<file path="config.mk">
export PLATFORM = asap7
export DESIGN_NAME = mem_arbiter_flat
export DESIGN_NICKNAME = d
export VERILOG_FILES = /design/src/rtl/mem_arbiter_if.sv /design/src/rtl/mem_arbiter.sv /design/src/flat_wrapper.sv
export SDC_FILE = /design/constraint.sdc
export NUM_CORES = 1
export LEC_CHECK = 0
export ABC_CLOCK_PERIOD_IN_PS = 235
export BUFFER_PORTS_ARGS = -buffer_cell BUFx2_ASAP7_75t_R
export CAP_MARGIN = 10
export CORE_AREA = 1 1 14.2 14.4
export CORNER = BC
export CTS_CLUSTER_DIAMETER = 10
export DETAILED_ROUTE_END_ITERATION = 16
export DIE_AREA = 0 0 15.2 15.4
export PLACE_DENSITY_LB_ADDON = 0.3
export SLEW_MARGIN = 10
export SYNTH_ARGS = -nofsm -noshare
export SYNTH_HDL_FRONTEND = slang
export SYNTH_SLANG_ARGS = --single-unit
export TNS_END_PERCENT = 1
</file>
<file path="constraint.sdc">
# times in ps, capacitances in fF
create_clock -name clk -period 235 [get_ports clk]
set_input_delay 35.25 -clock clk [delete_from_list [all_inputs] [get_ports clk]]
set_output_delay 35.25 -clock clk [all_outputs]
set_load 10 [all_outputs]
</file>
<file path="src/rtl/mem_arbiter_if.sv">
// Requester and memory-side bus of the two-port memory arbiter.
// slave: arbiter view; master: requester/memory environment view.
interface mem_arbiter_if;
  localparam int unsigned N_REQ = 2;
  localparam int unsigned DW    = 32;
  localparam int unsigned SW    = 4;

  logic [N_REQ-1:0]    req;
  logic [N_REQ*DW-1:0] addr;
  logic [N_REQ*DW-1:0] wdata;
  logic [N_REQ-1:0]    write;
  logic [N_REQ*SW-1:0] size;
  logic [DW-1:0]       rdata;
  logic [N_REQ-1:0]    done;
  logic [N_REQ-1:0]    err;

  logic [DW-1:0]       mem_addr;
  logic [DW-1:0]       mem_wdata;
  logic                mem_read;
  logic                mem_write;
  logic [SW-1:0]       mem_size;
  logic                mem_addr_ready;
  logic                mem_data_ready;
  logic [DW-1:0]       mem_rdata;

  modport slave (
    input  req, addr, wdata, write, size, mem_data_ready, mem_rdata,
    output rdata, done, err, mem_addr, mem_wdata, mem_read, mem_write,
           mem_size, mem_addr_ready
  );

  modport master (
    output req, addr, wdata, write, size, mem_data_ready, mem_rdata,
    input  rdata, done, err, mem_addr, mem_wdata, mem_read, mem_write,
           mem_size, mem_addr_ready
  );
endinterface

</file>
<file path="src/rtl/mem_arbiter.sv">
// Round-robin CPU/DMA arbiter in front of a single memory port.
// Optional DATA-phase abort counter enabled by defining MEM_ARB_TIMEOUT_EN.
module mem_arbiter #(
  parameter int unsigned TIMEOUT_CYCLES = 255
) (
  input  logic         clk,
  input  logic         reset_n,
  mem_arbiter_if.slave bus
);
  localparam int unsigned N_REQ = 2;
  localparam int unsigned DW    = 32;
  localparam int unsigned SW    = 4;

  typedef enum logic [1:0] {IDLE, ADDR, DATA, ERR} state_e;

  state_e           state_q, state_d;
  logic             gnt_q, gnt_d;
  logic             ptr_q, ptr_d;
  logic [DW-1:0]    addr_q, addr_d;
  logic [DW-1:0]    wdata_q, wdata_d;
  logic             write_q, write_d;
  logic [SW-1:0]    size_q, size_d;
  logic [DW-1:0]    rdata_q, rdata_d;
  logic [N_REQ-1:0] done_q, done_d;
  logic [N_REQ-1:0] err_q, err_d;
  logic             mem_addr_ready_q, mem_addr_ready_d;
  logic             mem_read_q, mem_read_d;
  logic             mem_write_q, mem_write_d;

  logic             sel_c;
  logic [DW-1:0]    sel_addr_c;
  logic [SW-1:0]    sel_size_c;
  logic             misaligned_c;

`ifdef MEM_ARB_TIMEOUT_EN
  localparam int unsigned CNT_W = (TIMEOUT_CYCLES > 1) ? $clog2(TIMEOUT_CYCLES) : 1;
  logic [CNT_W-1:0] cnt_q, cnt_d;
  logic             timeout_c;
  assign timeout_c = (cnt_q == CNT_W'(TIMEOUT_CYCLES - 1));
`else
  // TIMEOUT_CYCLES has no effect when the abort counter is compiled out
  if (TIMEOUT_CYCLES == 0) begin : g_timeout_unused
  end
`endif

  // Candidate requester: round-robin pointer breaks ties
  always_comb begin
    sel_c        = (bus.req == 2'b11) ? ptr_q : bus.req[1];
    sel_addr_c   = sel_c ? bus.addr[2*DW-1:DW] : bus.addr[DW-1:0];
    sel_size_c   = sel_c ? bus.size[2*SW-1:SW] : bus.size[SW-1:0];
    misaligned_c = ((sel_size_c == '0) && (sel_addr_c[1:0] != 2'b00)) ||
                   ((sel_size_c[1] | sel_size_c[0]) && (sel_addr_c[1:0] == 2'b11));
  end

  always_comb begin
    state_d = state_q;
    gnt_d   = gnt_q;
    ptr_d   = ptr_q;
    addr_d  = addr_q;
    wdata_d = wdata_q;
    write_d = write_q;
    size_d  = size_q;
    rdata_d = rdata_q;
    done_d  = '0;
    err_d   = '0;
`ifdef MEM_ARB_TIMEOUT_EN
    cnt_d   = cnt_q;
`endif
    case (state_q)
      IDLE: begin
        if (bus.req != '0) begin
          gnt_d   = sel_c;
          addr_d  = sel_addr_c;
          wdata_d = sel_c ? bus.wdata[2*DW-1:DW] : bus.wdata[DW-1:0];
          write_d = bus.write[sel_c];
          size_d  = sel_size_c;
          state_d = misaligned_c ? ERR : ADDR;
        end
      end
      ADDR: begin
        state_d = DATA;
`ifdef MEM_ARB_TIMEOUT_EN
        cnt_d   = '0;
`endif
      end
      DATA: begin
        // A memory completion wins over a same-cycle timeout
        if (bus.mem_data_ready) begin
          rdata_d = bus.mem_rdata;
          done_d  = N_REQ'(1) << gnt_q;
          ptr_d   = ~gnt_q;
          state_d = IDLE;
        end
`ifdef MEM_ARB_TIMEOUT_EN
        else if (timeout_c) begin
          done_d  = N_REQ'(1) << gnt_q;
          err_d   = N_REQ'(1) << gnt_q;
          ptr_d   = ~gnt_q;
          state_d = IDLE;
        end else begin
          cnt_d   = cnt_q + CNT_W'(1);
        end
`endif
      end
      ERR: begin
        done_d  = N_REQ'(1) << gnt_q;
        err_d   = N_REQ'(1) << gnt_q;
        ptr_d   = ~gnt_q;
        state_d = IDLE;
      end
      default: state_d = IDLE;
    endcase
    mem_addr_ready_d = (state_d == ADDR) || (state_d == DATA);
    mem_read_d       = mem_addr_ready_d & ~write_d;
    mem_write_d      = mem_addr_ready_d & write_d;
  end

  always_ff @(posedge clk or negedge reset_n) begin
    if (!reset_n) begin
      state_q          <= IDLE;
      gnt_q            <= 1'b0;
      ptr_q            <= 1'b0;
      addr_q           <= '0;
      wdata_q          <= '0;
      write_q          <= 1'b0;
      size_q           <= '0;
      rdata_q          <= '0;
      done_q           <= '0;
      err_q            <= '0;
      mem_addr_ready_q <= 1'b0;
      mem_read_q       <= 1'b0;
      mem_write_q      <= 1'b0;
`ifdef MEM_ARB_TIMEOUT_EN
      cnt_q            <= '0;
`endif
    end else begin
      state_q          <= state_d;
      gnt_q            <= gnt_d;
      ptr_q            <= ptr_d;
      addr_q           <= addr_d;
      wdata_q          <= wdata_d;
      write_q          <= write_d;
      size_q           <= size_d;
      rdata_q          <= rdata_d;
      done_q           <= done_d;
      err_q            <= err_d;
      mem_addr_ready_q <= mem_addr_ready_d;
      mem_read_q       <= mem_read_d;
      mem_write_q      <= mem_write_d;
`ifdef MEM_ARB_TIMEOUT_EN
      cnt_q            <= cnt_d;
`endif
    end
  end

  assign bus.rdata          = rdata_q;
  assign bus.done           = done_q;
  assign bus.err            = err_q;
  assign bus.mem_addr       = addr_q;
  assign bus.mem_wdata      = wdata_q;
  assign bus.mem_size       = size_q;
  assign bus.mem_read       = mem_read_q;
  assign bus.mem_write      = mem_write_q;
  assign bus.mem_addr_ready = mem_addr_ready_q;
endmodule

</file>
<file path="src/flat_wrapper.sv">
// flat-port wrapper written by rule: the top's interface ports become plain ports
module mem_arbiter_flat 
#(
  parameter int unsigned TIMEOUT_CYCLES = 255
)
  (clk, reset_n, bus_req, bus_addr, bus_wdata, bus_write, bus_size, bus_mem_data_ready, bus_mem_rdata, bus_rdata, bus_done, bus_err, bus_mem_addr, bus_mem_wdata, bus_mem_read, bus_mem_write, bus_mem_size, bus_mem_addr_ready);
  mem_arbiter_if bus_i ();
  input  logic clk;
  input  logic reset_n;
  input wire logic [$bits(bus_i.req)-1:0] bus_req;
  input wire logic [$bits(bus_i.addr)-1:0] bus_addr;
  input wire logic [$bits(bus_i.wdata)-1:0] bus_wdata;
  input wire logic [$bits(bus_i.write)-1:0] bus_write;
  input wire logic [$bits(bus_i.size)-1:0] bus_size;
  input wire logic [$bits(bus_i.mem_data_ready)-1:0] bus_mem_data_ready;
  input wire logic [$bits(bus_i.mem_rdata)-1:0] bus_mem_rdata;
  output wire logic [$bits(bus_i.rdata)-1:0] bus_rdata;
  output wire logic [$bits(bus_i.done)-1:0] bus_done;
  output wire logic [$bits(bus_i.err)-1:0] bus_err;
  output wire logic [$bits(bus_i.mem_addr)-1:0] bus_mem_addr;
  output wire logic [$bits(bus_i.mem_wdata)-1:0] bus_mem_wdata;
  output wire logic [$bits(bus_i.mem_read)-1:0] bus_mem_read;
  output wire logic [$bits(bus_i.mem_write)-1:0] bus_mem_write;
  output wire logic [$bits(bus_i.mem_size)-1:0] bus_mem_size;
  output wire logic [$bits(bus_i.mem_addr_ready)-1:0] bus_mem_addr_ready;
  assign bus_i.req = bus_req;
  assign bus_i.addr = bus_addr;
  assign bus_i.wdata = bus_wdata;
  assign bus_i.write = bus_write;
  assign bus_i.size = bus_size;
  assign bus_i.mem_data_ready = bus_mem_data_ready;
  assign bus_i.mem_rdata = bus_mem_rdata;
  assign bus_rdata = bus_i.rdata;
  assign bus_done = bus_i.done;
  assign bus_err = bus_i.err;
  assign bus_mem_addr = bus_i.mem_addr;
  assign bus_mem_wdata = bus_i.mem_wdata;
  assign bus_mem_read = bus_i.mem_read;
  assign bus_mem_write = bus_i.mem_write;
  assign bus_mem_size = bus_i.mem_size;
  assign bus_mem_addr_ready = bus_i.mem_addr_ready;
  mem_arbiter #(.TIMEOUT_CYCLES(TIMEOUT_CYCLES)) u_core (.clk(clk), .reset_n(reset_n), .bus(bus_i));
endmodule
</file>
[After elaboration in Yosys (flattened, before gate mapping)]
Cells that the tools add are included.
Storage, ports and cells
  bits in registers: 112
  logic and storage cells: 57
Cells by class
  $lt $le $gt $ge: 1
  mux-type cells: 17
  reduce and logical (&&, ||, !) cells: 12
  bitwise logic cells: 5
  eq/ne operators: 8
  shift-type cells: 1
Operators with widths (count)
  two-way mux 32 bit: 2
  equality test 2 bit, second input constant: 5
  two-way mux 2 bit: 5
  case mux 2 bit (4 select lines): 1
  two-way mux 1 bit: 6
  AND reduction 2 bit: 3
  nonzero test 2 bit: 3
  equality test 2 x 1 -> 1 bit, second input constant: 2
  logical NOT 4 bit: 1
  two-way mux 4 bit: 1
  case mux 2 bit (2 select lines): 1
  AND 1 bit: 2
  logical AND 1 bit: 2
  logical NOT 2 bit: 1
  logical OR 1 bit: 2
  < comparator 1 x 2 -> 1 bit, second input constant: 1
  != test 2 bit, second input constant: 1
  inverter 1 bit: 2
  case mux 1 bit (2 select lines): 1
  << shifter 1 x 1 -> 2 bit, first input constant: 1
  OR 1 bit: 1

[Longest topological paths before layout]
Gate-level depths: netlist of run 1.
  depth after elaboration: 12
  depth in mapped cells: 7
  mapped depth without buffers: 7

[Least setup slack after synthesis of run 1]
OpenSTA, ideal clock, no wires.
  kind: register -> register
  from: reg u_core.state_q[0]
  to: reg u_core.addr_q[10], in the netlist u_core.bus.mem_addr[10]
  required time: 220.3 ps
  setup slack: 49.9 ps
  period minus slack after synthesis: 185.1 ps
  stages on the path, launching flop included: 7
  data arrival time: 170.4 ps
  library setup time: 14.7 ps
  cells stage by stage: DFFASRHQNx1 AND2x2 OAI21x1 BUFx2 BUFx3 BUFx2 OA21x2
On the way
  word-level cells in the longest chain between the ends: 2
Ends and longest elaborated chain
  start, declared: RTL line mem_arbiter.sv:16  | state_e state_q, state_d;
  start signal, assigned: RTL line mem_arbiter.sv:137  | state_q <= state_d;
  logical NOT 2 bit: RTL line mem_arbiter.sv:69  | case (state_q)
  AND reduction 2 bit (no line)
  end signal, assigned: RTL line mem_arbiter.sv:140  | addr_q <= addr_d;
  end, declared: RTL line mem_arbiter.sv:19  | logic [DW-1:0] addr_q, addr_d;
Every way passes these cells.
A chain may end at the register's enable or synchronous reset.

[Final worst setup path of run 1]
  from: reg u_core.state_q[0]
  to: reg u_core.wdata_q[21], in the netlist u_core.bus.mem_wdata[21]
On the way
  word-level cells in the longest chain between the ends: 2
Ends and longest elaborated chain
  logical NOT 2 bit: RTL line mem_arbiter.sv:69
  AND reduction 2 bit (no line)
  end signal, assigned: RTL line mem_arbiter.sv:141  | wdata_q <= wdata_d;
  end, declared: RTL line mem_arbiter.sv:20  | logic [DW-1:0] wdata_q, wdata_d;
Every way passes these cells.

==> metrics, run 1 <==
post-DP HPWL 1.51 mm; Crit Path Class reg2reg; vias in the first global route 6637; TritonCTS clock tree built; outcome finished, final reports clean; final WL 2.09 mm; 1st-pass router iterations 3; #FFs+latches synth between 100 and 150; Syn Area/Cell 0.131 um2; crit start category register; max-slew violations 0; max cap viols 0; Synth top area share 0.498; total power between 5 and 6 mW; # diodes 0; clock sinks 112; CTS H-Tree Depth 3; cts repair resizes 0; Post-DP Area 112 um2; Switching Power 2.55 mW; post-synth top area cell DFFASRHQNx1; CP top delay family flip-flops; CP max stage delay 50 ps; Area Overhead vs Synth 37.4%; die width between 15 and 20 um; clock power share 0.076; setup slack after layout 16.2 ps; Post-Synthesis Cell Area 85.3 um2; WL M3 905 um; share of layout cells above drive strength 1 0.409; Tcrit/Tclk final 0.931; CTS Root Cell BUFx4; post-route ant nets 0; M4 Routed Length 311 um; Mapped Cells 650; Power Internal 2.60 mW; largest cells by area after synthesis DFFASRHQNx1 50%, AO21x1 11%, OA21x2 8.6%; WP buf/inv 1; drc violations 0; Hold Path Class in2reg; Final setup viols 0; final setup TNS 0 ps; gpl congestion 0.572; Clock Skew 3.11 ps; DRT M2 WL 705 um; Die ar. 234 um2; core box area 174 um2; worst path cell trace AND2x2, OAI21x1, BUFx24, NAND2x1, OA21x2; CP Max Fanout 61; Rows 49; CP Capture Type register; clock transition at the registers of the reported paths 24 ps; pin count of the biggest net entering global routing 137; Final Hold Viols 0; Yosys cell types 25; Inserted Clock Buffers 9; Post-Layout Inst Area between 100 and 150 um2; via density per instance 6.13; Total GRT Usage 0.103; CP max-delay cell DFFASRHQNx1; final layout net count around 1200; die span in y 15.4 um; switching share of power 0.495; Worst EP arrival approximately 260 ps; Initial Utilization 0.491; Pleak about 57 nW; initial DRC count between 150 and 200; actual slew at the worst max-slew pin 200 ps; global-route wire length before repair around 3.2 mm; Clock Latency Late Sink 49 ps; VDD IR max roughly 14 mV; total grt overflow 0; Seq/Total Area, Yosys 0.498; WL/cell 1.79 um; Clock Path Buffers 2; FMAX 4570 MHz; port bufs 281; Ports 282; Pwr Density 43900 nW/um2; via count 7133; RSZ-0062 raised after global routing false; Critical Path RT 273 ps; Post-Place Setup Slack between 20 and 30 ps; Gate power share 0.628; Ys Warns 1; Sequential Power Share 0.296; Final min period 219 ps; Slew headroom 0.375
[final cells by class]
type / count / area (um2)
fill: 990 / 56.4
sequential: 112 / 42.5
multi-input combinational: 372 / 34.2
timing repair buffer: 334 / 25.7
inverter: 121 / 5.35
tie: 112 / 4.90
tap: 98 / 2.86
clock buffer: 13 / 1.57
clock inverter: 2 / 0.146
[through the flow]
| step | hold slack, ps | cells | util |
|---|---|---|---|
| after detailed placement | 43.0 | 1108 | 0.644 |
| after floorplan | 18.3 | 761 | - |
| after global routing | 3.50 | 1164 | 0.675 |
| after global placement | 43.2 | 1108 | 0.644 |
| after CTS | 1.10 | 1154 | 0.667 |
| final | 7.25 | 1164 | 0.675 |
[tightest hold or removal path, delay by kind of cell]
family,cells,cell delay [ps]
AO/OA/AOI/OAI,1,14
buffers and inverters,2,22
[per-layer routing]
layer / track usage / share of wire
M7: 0 / 0
M5: 0.0556 / 0.079
M4: 0.0567 / 0.15
M6: 0 / 0
M3: 0.181 / 0.43
M2: 0.224 / 0.34
[cells in the final DEF (no fill, tap or decap), types with 2 or more instances in the layout]
master and instances:
OR4x1 5, AND3x1 69, NOR2x1 35, INVx1 119, OR3x1 3, NAND2x1 68
AND2x2 4, BUFx4 9, OA211x2 3, OA21x2 72, TIEHIx1 112, INVx3 2
BUFx8 2, BUFx3 14, NAND2x2 2, DFFASRHQNx1 112, AND3x2 2, AO21x1 103
BUFx16f 2, BUFx6f 4, BUFx2 314
[worst paths after layout]
kind,from,end,slack [ps],depth (start not counted)
setup reg to reg,u_core.state_q[0]$_DFF_PN0_,u_core.bus.mem_wdata[21]$_DFFE_PN0P_,16,5
setup / recovery,u_core.state_q[0]$_DFF_PN0_,u_core.bus.mem_wdata[21]$_DFFE_PN0P_,16,5
hold reg to reg,u_core.ptr_q$_DFFE_PN0P_,u_core.ptr_q$_DFFE_PN0P_,43,1
max in group asynchronous,reset_n,u_core.bus.mem_addr[17]$_DFFE_PN0P_,152,3
hold / removal,bus_mem_rdata[16],u_core.bus.rdata[16]$_DFFE_PN0P_,7,3
min in group asynchronous,reset_n,u_core.bus.rdata[15]$_DFFE_PN0P_,12,2
[sequential cells by signal (all words and copies together), names as in the netlist]
register,cells
u_core.state_q,2
u_core.bus.rdata,32
u_core.bus.mem_size,4
u_core.bus.err,2
u_core.bus.mem_read,1
u_core.bus.mem_addr_ready,1
u_core.bus.mem_write,1
u_core.gnt_q,1
u_core.bus.mem_wdata,32
u_core.bus.mem_addr,32
u_core.ptr_q,1
u_core.write_q,1
u_core.bus.done,2
[synthesized netlist by cell type]
cell         instances
INVx1              119
DFFASRHQNx1        112
AO21x1             103
OA21x2              72
AND3x1              70
NAND2x1             69
BUFx2               42
NOR2x1              35
OR4x1                5
AND2x2               4
OA211x2              3
OR3x1                3
AND3x2               1
AO32x1               1
AOI21x1              1
BUFx3                1
BUFx6f               1
INVx2                1
INVx4                1
NAND2x2              1
NAND3x1              1
OA31x2               1
OAI21x1              1
OR2x2                1
TIEHIx1              1
[cells by family after synthesis]
logic type	after synthesis	synth area share
compound gates	182	0.203
buf+inv	165	0.101
flops	112	0.498
other cells	1	0.000513
simple gates	190	0.198
[power groups by stage]
stage	Combinational [mW]	Clock (mW)	Sequential, mW
after detailed placement	3.13	0	1.54
after global placement	3.11	0	1.54
final	3.23	0.393	1.52
after CTS	3.15	0.399	1.52
after global routing	3.33	0.420	1.54
after floorplan	2.55	0	1.52
[repair_timing]
item                                    4_1_cts  5_1_grt
hold buffers                                 31        1
setup buffers                                 0        7
endpoints found under the setup margin        0       48
hold endpoints to repair                     31        4
No activity file was read; power rests on OpenSTA's default activity.
==> inputs of run 2 (changes only) <==
ABC_CLOCK_PERIOD_IN_PS = 240   (was 235)
clock period = 240 ps   (was 235 ps; I/O delays follow)
==> run 2 against run 1 <==
Compared with the run above:
- worst hold slack improved by 0.50 ps
- combinational power fell by 4%
- the run now ends with negative setup slack unresolved
- sequential share of layout area rose by 0.41 points
- global-route usage rose by 0.098 points
- non-clock buffer count fell by 10
- clock power rose by 3%
- sequential cell count did not move
- routed wire length fell by 2.7%
- critical endpoint is now u_core.bus.mem_wdata[4]$_DFFE_PN0P_
- core utilization fell by 0.76 points
==> metrics, run 2 (same netlist as run 1, synthesis figures left out) <==
final WL ~2.0 mm; Gate power share 0.621; Worst EP arrival 281 ps; Final setup viols 8; Post-Layout Inst Area 116 um2; TritonCTS clock tree built; Total GRT Usage 0.104; CTS Root Cell BUFx4; share of layout cells above drive strength 1 0.404; Clock Skew 3.15 ps; Initial Utilization 0.491; Die ar. 234 um2; Post-Place Setup Slack 28.5 ps; Sequential Power Share 0.298; Clock Latency Late Sink 49 ps; Area Overhead vs Synth 35.9%; drc violations 0; Power Internal 2.52 mW; post-route ant nets 0; port bufs 281; clock transition at the registers of the reported paths around 23 ps; switching share of power 0.496; 1st-pass router iterations 3; via density per instance about 6.1; Final min period 244 ps; # diodes 0; WP buf/inv 1; outcome complete, but fails checks; max-slew violations 0; Ports 282; Critical Path RT roughly 280 ps; most common cell after layout, fill and taps aside BUFx2; WL/cell 1.76 um; CP top delay family flip-flops; Final Hold Viols 0; VDD IR max 14.4 mV; CTS H-Tree Depth 3; die width 15.2 um; vias in the first global route 6575; max cap viols 0; total power 4.99 mW; global-route wire length before repair about 3.2 mm; post-DP HPWL 1.50 mm; pin count of the biggest net entering global routing roughly 140; fill count 986; initial DRC count between 200 and 250; die span in y 15.4 um; Tcrit/Tclk final 1.02; Inserted Clock Buffers 9; Post-DP Area 112 um2; CP max-delay cell DFFASRHQNx1; clock power share 0.081; via count 7072; CP max stage delay 57 ps; actual slew at the worst max-slew pin around 190 ps; core box area 174 um2; crit start category register; Pleak 56.0 nW; FMAX 4090 MHz; Switching Power 2.47 mW; clock sinks approximately 110; most frequent cells in the layout 316 x BUFx2, 119 x INVx1, 112 x DFFASRHQNx1, 112 x TIEHIx1, 103 x AO21x1; final setup TNS -12.4 ps; gpl congestion 0.575; RSZ-0062 raised after global routing false; final layout net count 1227; worst path cell trace AND2x2, OAI21x1, BUFx24, NAND2x1, OA21x2; Crit Path Class reg2reg; Slew headroom 0.407; total grt overflow 0; Pwr Density between 40000 and 50000 nW/um2; Rows 49; setup slack after layout -4.31 ps; failing checks negative setup slack; CP Capture Type register; Clock Path Buffers 2; CP Max Fanout roughly 140; Hold Path Class in2reg
-- run 2: what timing repair did --
item,4_1_cts,5_1_grt
endpoints found under the setup margin,0,0
setup buffers,0,0
endpoints found under the hold margin,31,4
hold buffers,31,1
resized for setup,0,0
-- run 2: power groups by stage --
stage | clock network (mW) | logic, mW | registers (mW)
after global routing | 0.431 | 3.18 | 1.51
after global placement | 0 | 3.05 | 1.51
after CTS | 0.410 | 3.08 | 1.49
final | 0.404 | 3.10 | 1.49
after detailed placement | 0 | 3.06 | 1.51
after floorplan | 0 | 2.50 | 1.49
-- run 2: final timing paths --
kind / startpoint / to / slack, ps / cells after the start
max: u_core.state_q[0]$_DFF_PN0_ / u_core.bus.mem_wdata[4]$_DFFE_PN0P_ / -4 / 5
min: bus_mem_rdata[19] / u_core.bus.rdata[19]$_DFFE_PN0P_ / 8 / 3
max reg2reg: u_core.state_q[0]$_DFF_PN0_ / u_core.bus.mem_wdata[4]$_DFFE_PN0P_ / -4 / 5
min reg2reg: u_core.ptr_q$_DFFE_PN0P_ / u_core.ptr_q$_DFFE_PN0P_ / 43 / 1
max in group asynchronous: reset_n / u_core.bus.mem_wdata[2]$_DFFE_PN0P_ / 147 / 3
min in group asynchronous: reset_n / u_core.bus.mem_wdata[7]$_DFFE_PN0P_ / 10 / 2
-- run 2: final cells by class --
class	count	area, um2	share of cell area
clock buffers	15	1.78	0.0154
clock inverters	1	0.0875	0.000755
inverters	121	5.35	0.0462
multi-input cells	372	34.2	0.295
flip-flops and latches	112	42.5	0.366
well taps	98	2.86	0.0247
tie cells	112	4.90	0.0423
repair buffers	324	24.2	0.209
-- run 2: through the flow --
step	std cells	utilization	hold slack [ps]
floorplan	761	-	19.1
global placement	1107	0.643	42.7
detailed placement	1107	0.643	43.1
CTS	1154	0.667	1.88
global route	1155	0.667	4.10
finish	1155	0.667	7.75
-- run 2: routing by layer --
| layer | part of all wire | wire, um | track usage | vias to the layer above |
|---|---|---|---|---|
| M6 | 0 | 0 | 0 | 4 |
| M1 | - | - | - | 2752 |
| M2 | 0.35 | 705 | 0.236 | 3625 |
| M7 | 0 | 0 | 0 | - |
| M5 | 0.080 | 162 | 0.0527 | 4 |
| M4 | 0.16 | 321 | 0.0594 | 153 |
| M3 | 0.41 | 841 | 0.176 | 534 |
-- run 2: tightest hold or removal path, delay by kind of cell --
kind	cells	cell delay (ps)
buf+inv	2	22
compound gates	1	14
==> inputs of run 3 (changes only) <==
ABC_CLOCK_PERIOD_IN_PS = 270   (was 240)
SKIP_CTS_REPAIR_TIMING = 1   (was not set)
clock period = 270 ps   (was 240 ps; I/O delays follow)
==> run 3 against run 2 <==
Compared with the run above:
- the flow now finishes without violations
- final cell count about the same
- count of clock-buffer cells in the layout fell by 3
- core utilization fell by 0.10 points
- routed wire length about the same
- worst setup slack better by 55 ps
- clock power down 14%
- final area down 0.15%
- power is 12% lower
- sequential power down 11%
- sequential cell count unchanged
- critical endpoint is now u_core.bus.mem_addr[15]$_DFFE_PN0P_
- largest cell class unchanged
==> metrics, run 3 (same netlist as run 1, synthesis figures left out) <==
FMAX 4560 MHz; 1st-pass router iterations 3; RSZ-0062 raised after global routing false; gpl congestion between 0.5 and 0.6; CP Max Fanout 136; via density per instance 6.09; CTS H-Tree Depth 3; Pleak 55.8 nW; Hold Path Class in2async; Clock Skew around 2.7 ps; Post-Place Cells around 1100; CTS Root Cell BUFx4; die span in y 15.4 um; max-slew violations 0; DRT M2 WL slightly below 700 um; final layout net count 1226; Area Overhead vs Synth 35.7%; Total GRT Usage 0.102; global-route wire length before repair 3.11 mm; Final Hold Viols 0; Non-Filler Instances 1154; initial DRC count about 190; pin count of the biggest net entering global routing 137; Slew headroom 0.622; final setup TNS 0 ps; TritonCTS clock tree built; most frequent cells in the layout 313 x BUFx2, 119 x INVx1, 112 x DFFASRHQNx1, 112 x TIEHIx1, 103 x AO21x1; smallest hold slack between 2 and 2.5 ps; max cap viols 0; via count 7028; port bufs 281; Tcrit/Tclk final 0.812; Rows 49; core box area 174 um2; share of layout cells above drive strength 1 0.403; actual slew at the worst max-slew pin 121 ps; WL/cell approximately 1.8 um; Critical Path RT 308 ps; total grt overflow 0; Final setup viols 0; drc violations 0; Final min period 219 ps; die width 15.2 um; setup slack after layout 50.8 ps; Post-Layout Inst Area between 100 and 150 um2; crit start category register; M4 Routed Length 331 um; post-DP HPWL 1.52 mm; Crit Path Class reg2reg; R2R Path Start u_core.state_q[1]$_DFF_PN0_; final WL just over 2 mm; outcome finished, final reports clean; Post-DP Area 112 um2; Inserted Clock Buffers 9; Ports 282; crit path launch u_core.state_q[1]$_DFF_PN0_; Initial Utilization 0.491; WL M3 842 um; post-route ant nets 0; VDD IR max about 13 mV; Clock Path Buffers 2; vias in the first global route 6410; clock transition at the registers of the reported paths around 23 ps; uppermost layer routed M5; Post-Place Setup Slack around 50 ps; Worst EP arrival between 200 and 300 ps; Clock Latency Late Sink 49 ps; most common cell after layout, fill and taps aside BUFx2; # diodes 0; clock sinks roughly 110; Pwr Density 38000 nW/um2; Die ar. 234 um2; CP Capture Type register
## run 3: path summary, 6_finish.rpt
path | end | slack, ps | cells after the start
worst max-delay path | u_core.bus.mem_addr[15]$_DFFE_PN0P_ | 51 | 5
worst min-delay path | u_core.bus.rdata[15]$_DFFE_PN0P_ | 2 | 1
worst max register to register | u_core.bus.mem_addr[15]$_DFFE_PN0P_ | 51 | 5
worst min register to register | u_core.ptr_q$_DFFE_PN0P_ | 44 | 1
max in group asynchronous | u_core.bus.mem_addr[25]$_DFFE_PN0P_ | 187 | 2
min in group clk | u_core.bus.rdata[28]$_DFFE_PN0P_ | 12 | 3
## run 3: layer usage
| layer | global-route usage | up-vias |
|---|---|---|
| M1 | - | 2750 |
| M2 | 0.228 | 3589 |
| M3 | 0.170 | 537 |
| M4 | 0.0604 | 152 |
| M5 | 0.0561 | 0 |
| M6 | 0 | 0 |
| M7 | 0 | - |
## run 3: area by class of cell
class	count	area [um2]
tap	98	2.86
tie	112	4.90
fill	980	57.9
clock inverter	4	0.306
timing repair buffer	323	24.2
inverter	121	5.35
sequential	112	42.5
multi-input combinational	372	34.2
clock buffer	12	1.46
## run 3: power breakdown
group / switching, mW / internal, mW / total (mW)
clock network: 0.204 / 0.143 / 0.348
logic: 1.77 / 0.955 / 2.73
registers: 0.230 / 1.10 / 1.33
## run 3: per-stage QoR
stage / util / total power, mW
2_1_floorplan: - / 3.54
3_3_place_gp: 0.643 / 4.04
3_5_place_dp: 0.643 / 4.06
4_1_cts: 0.653 / 4.40
5_1_grt: 0.666 / 4.53
6_report: 0.666 / 4.40
## run 3: critical path: stages, from the launching register on
cell         delay [ps]
DFFASRHQNx1          57
AND2x2               22
OAI21x1              17
BUFx24               36
NAND2x1              23
OA21x2               18
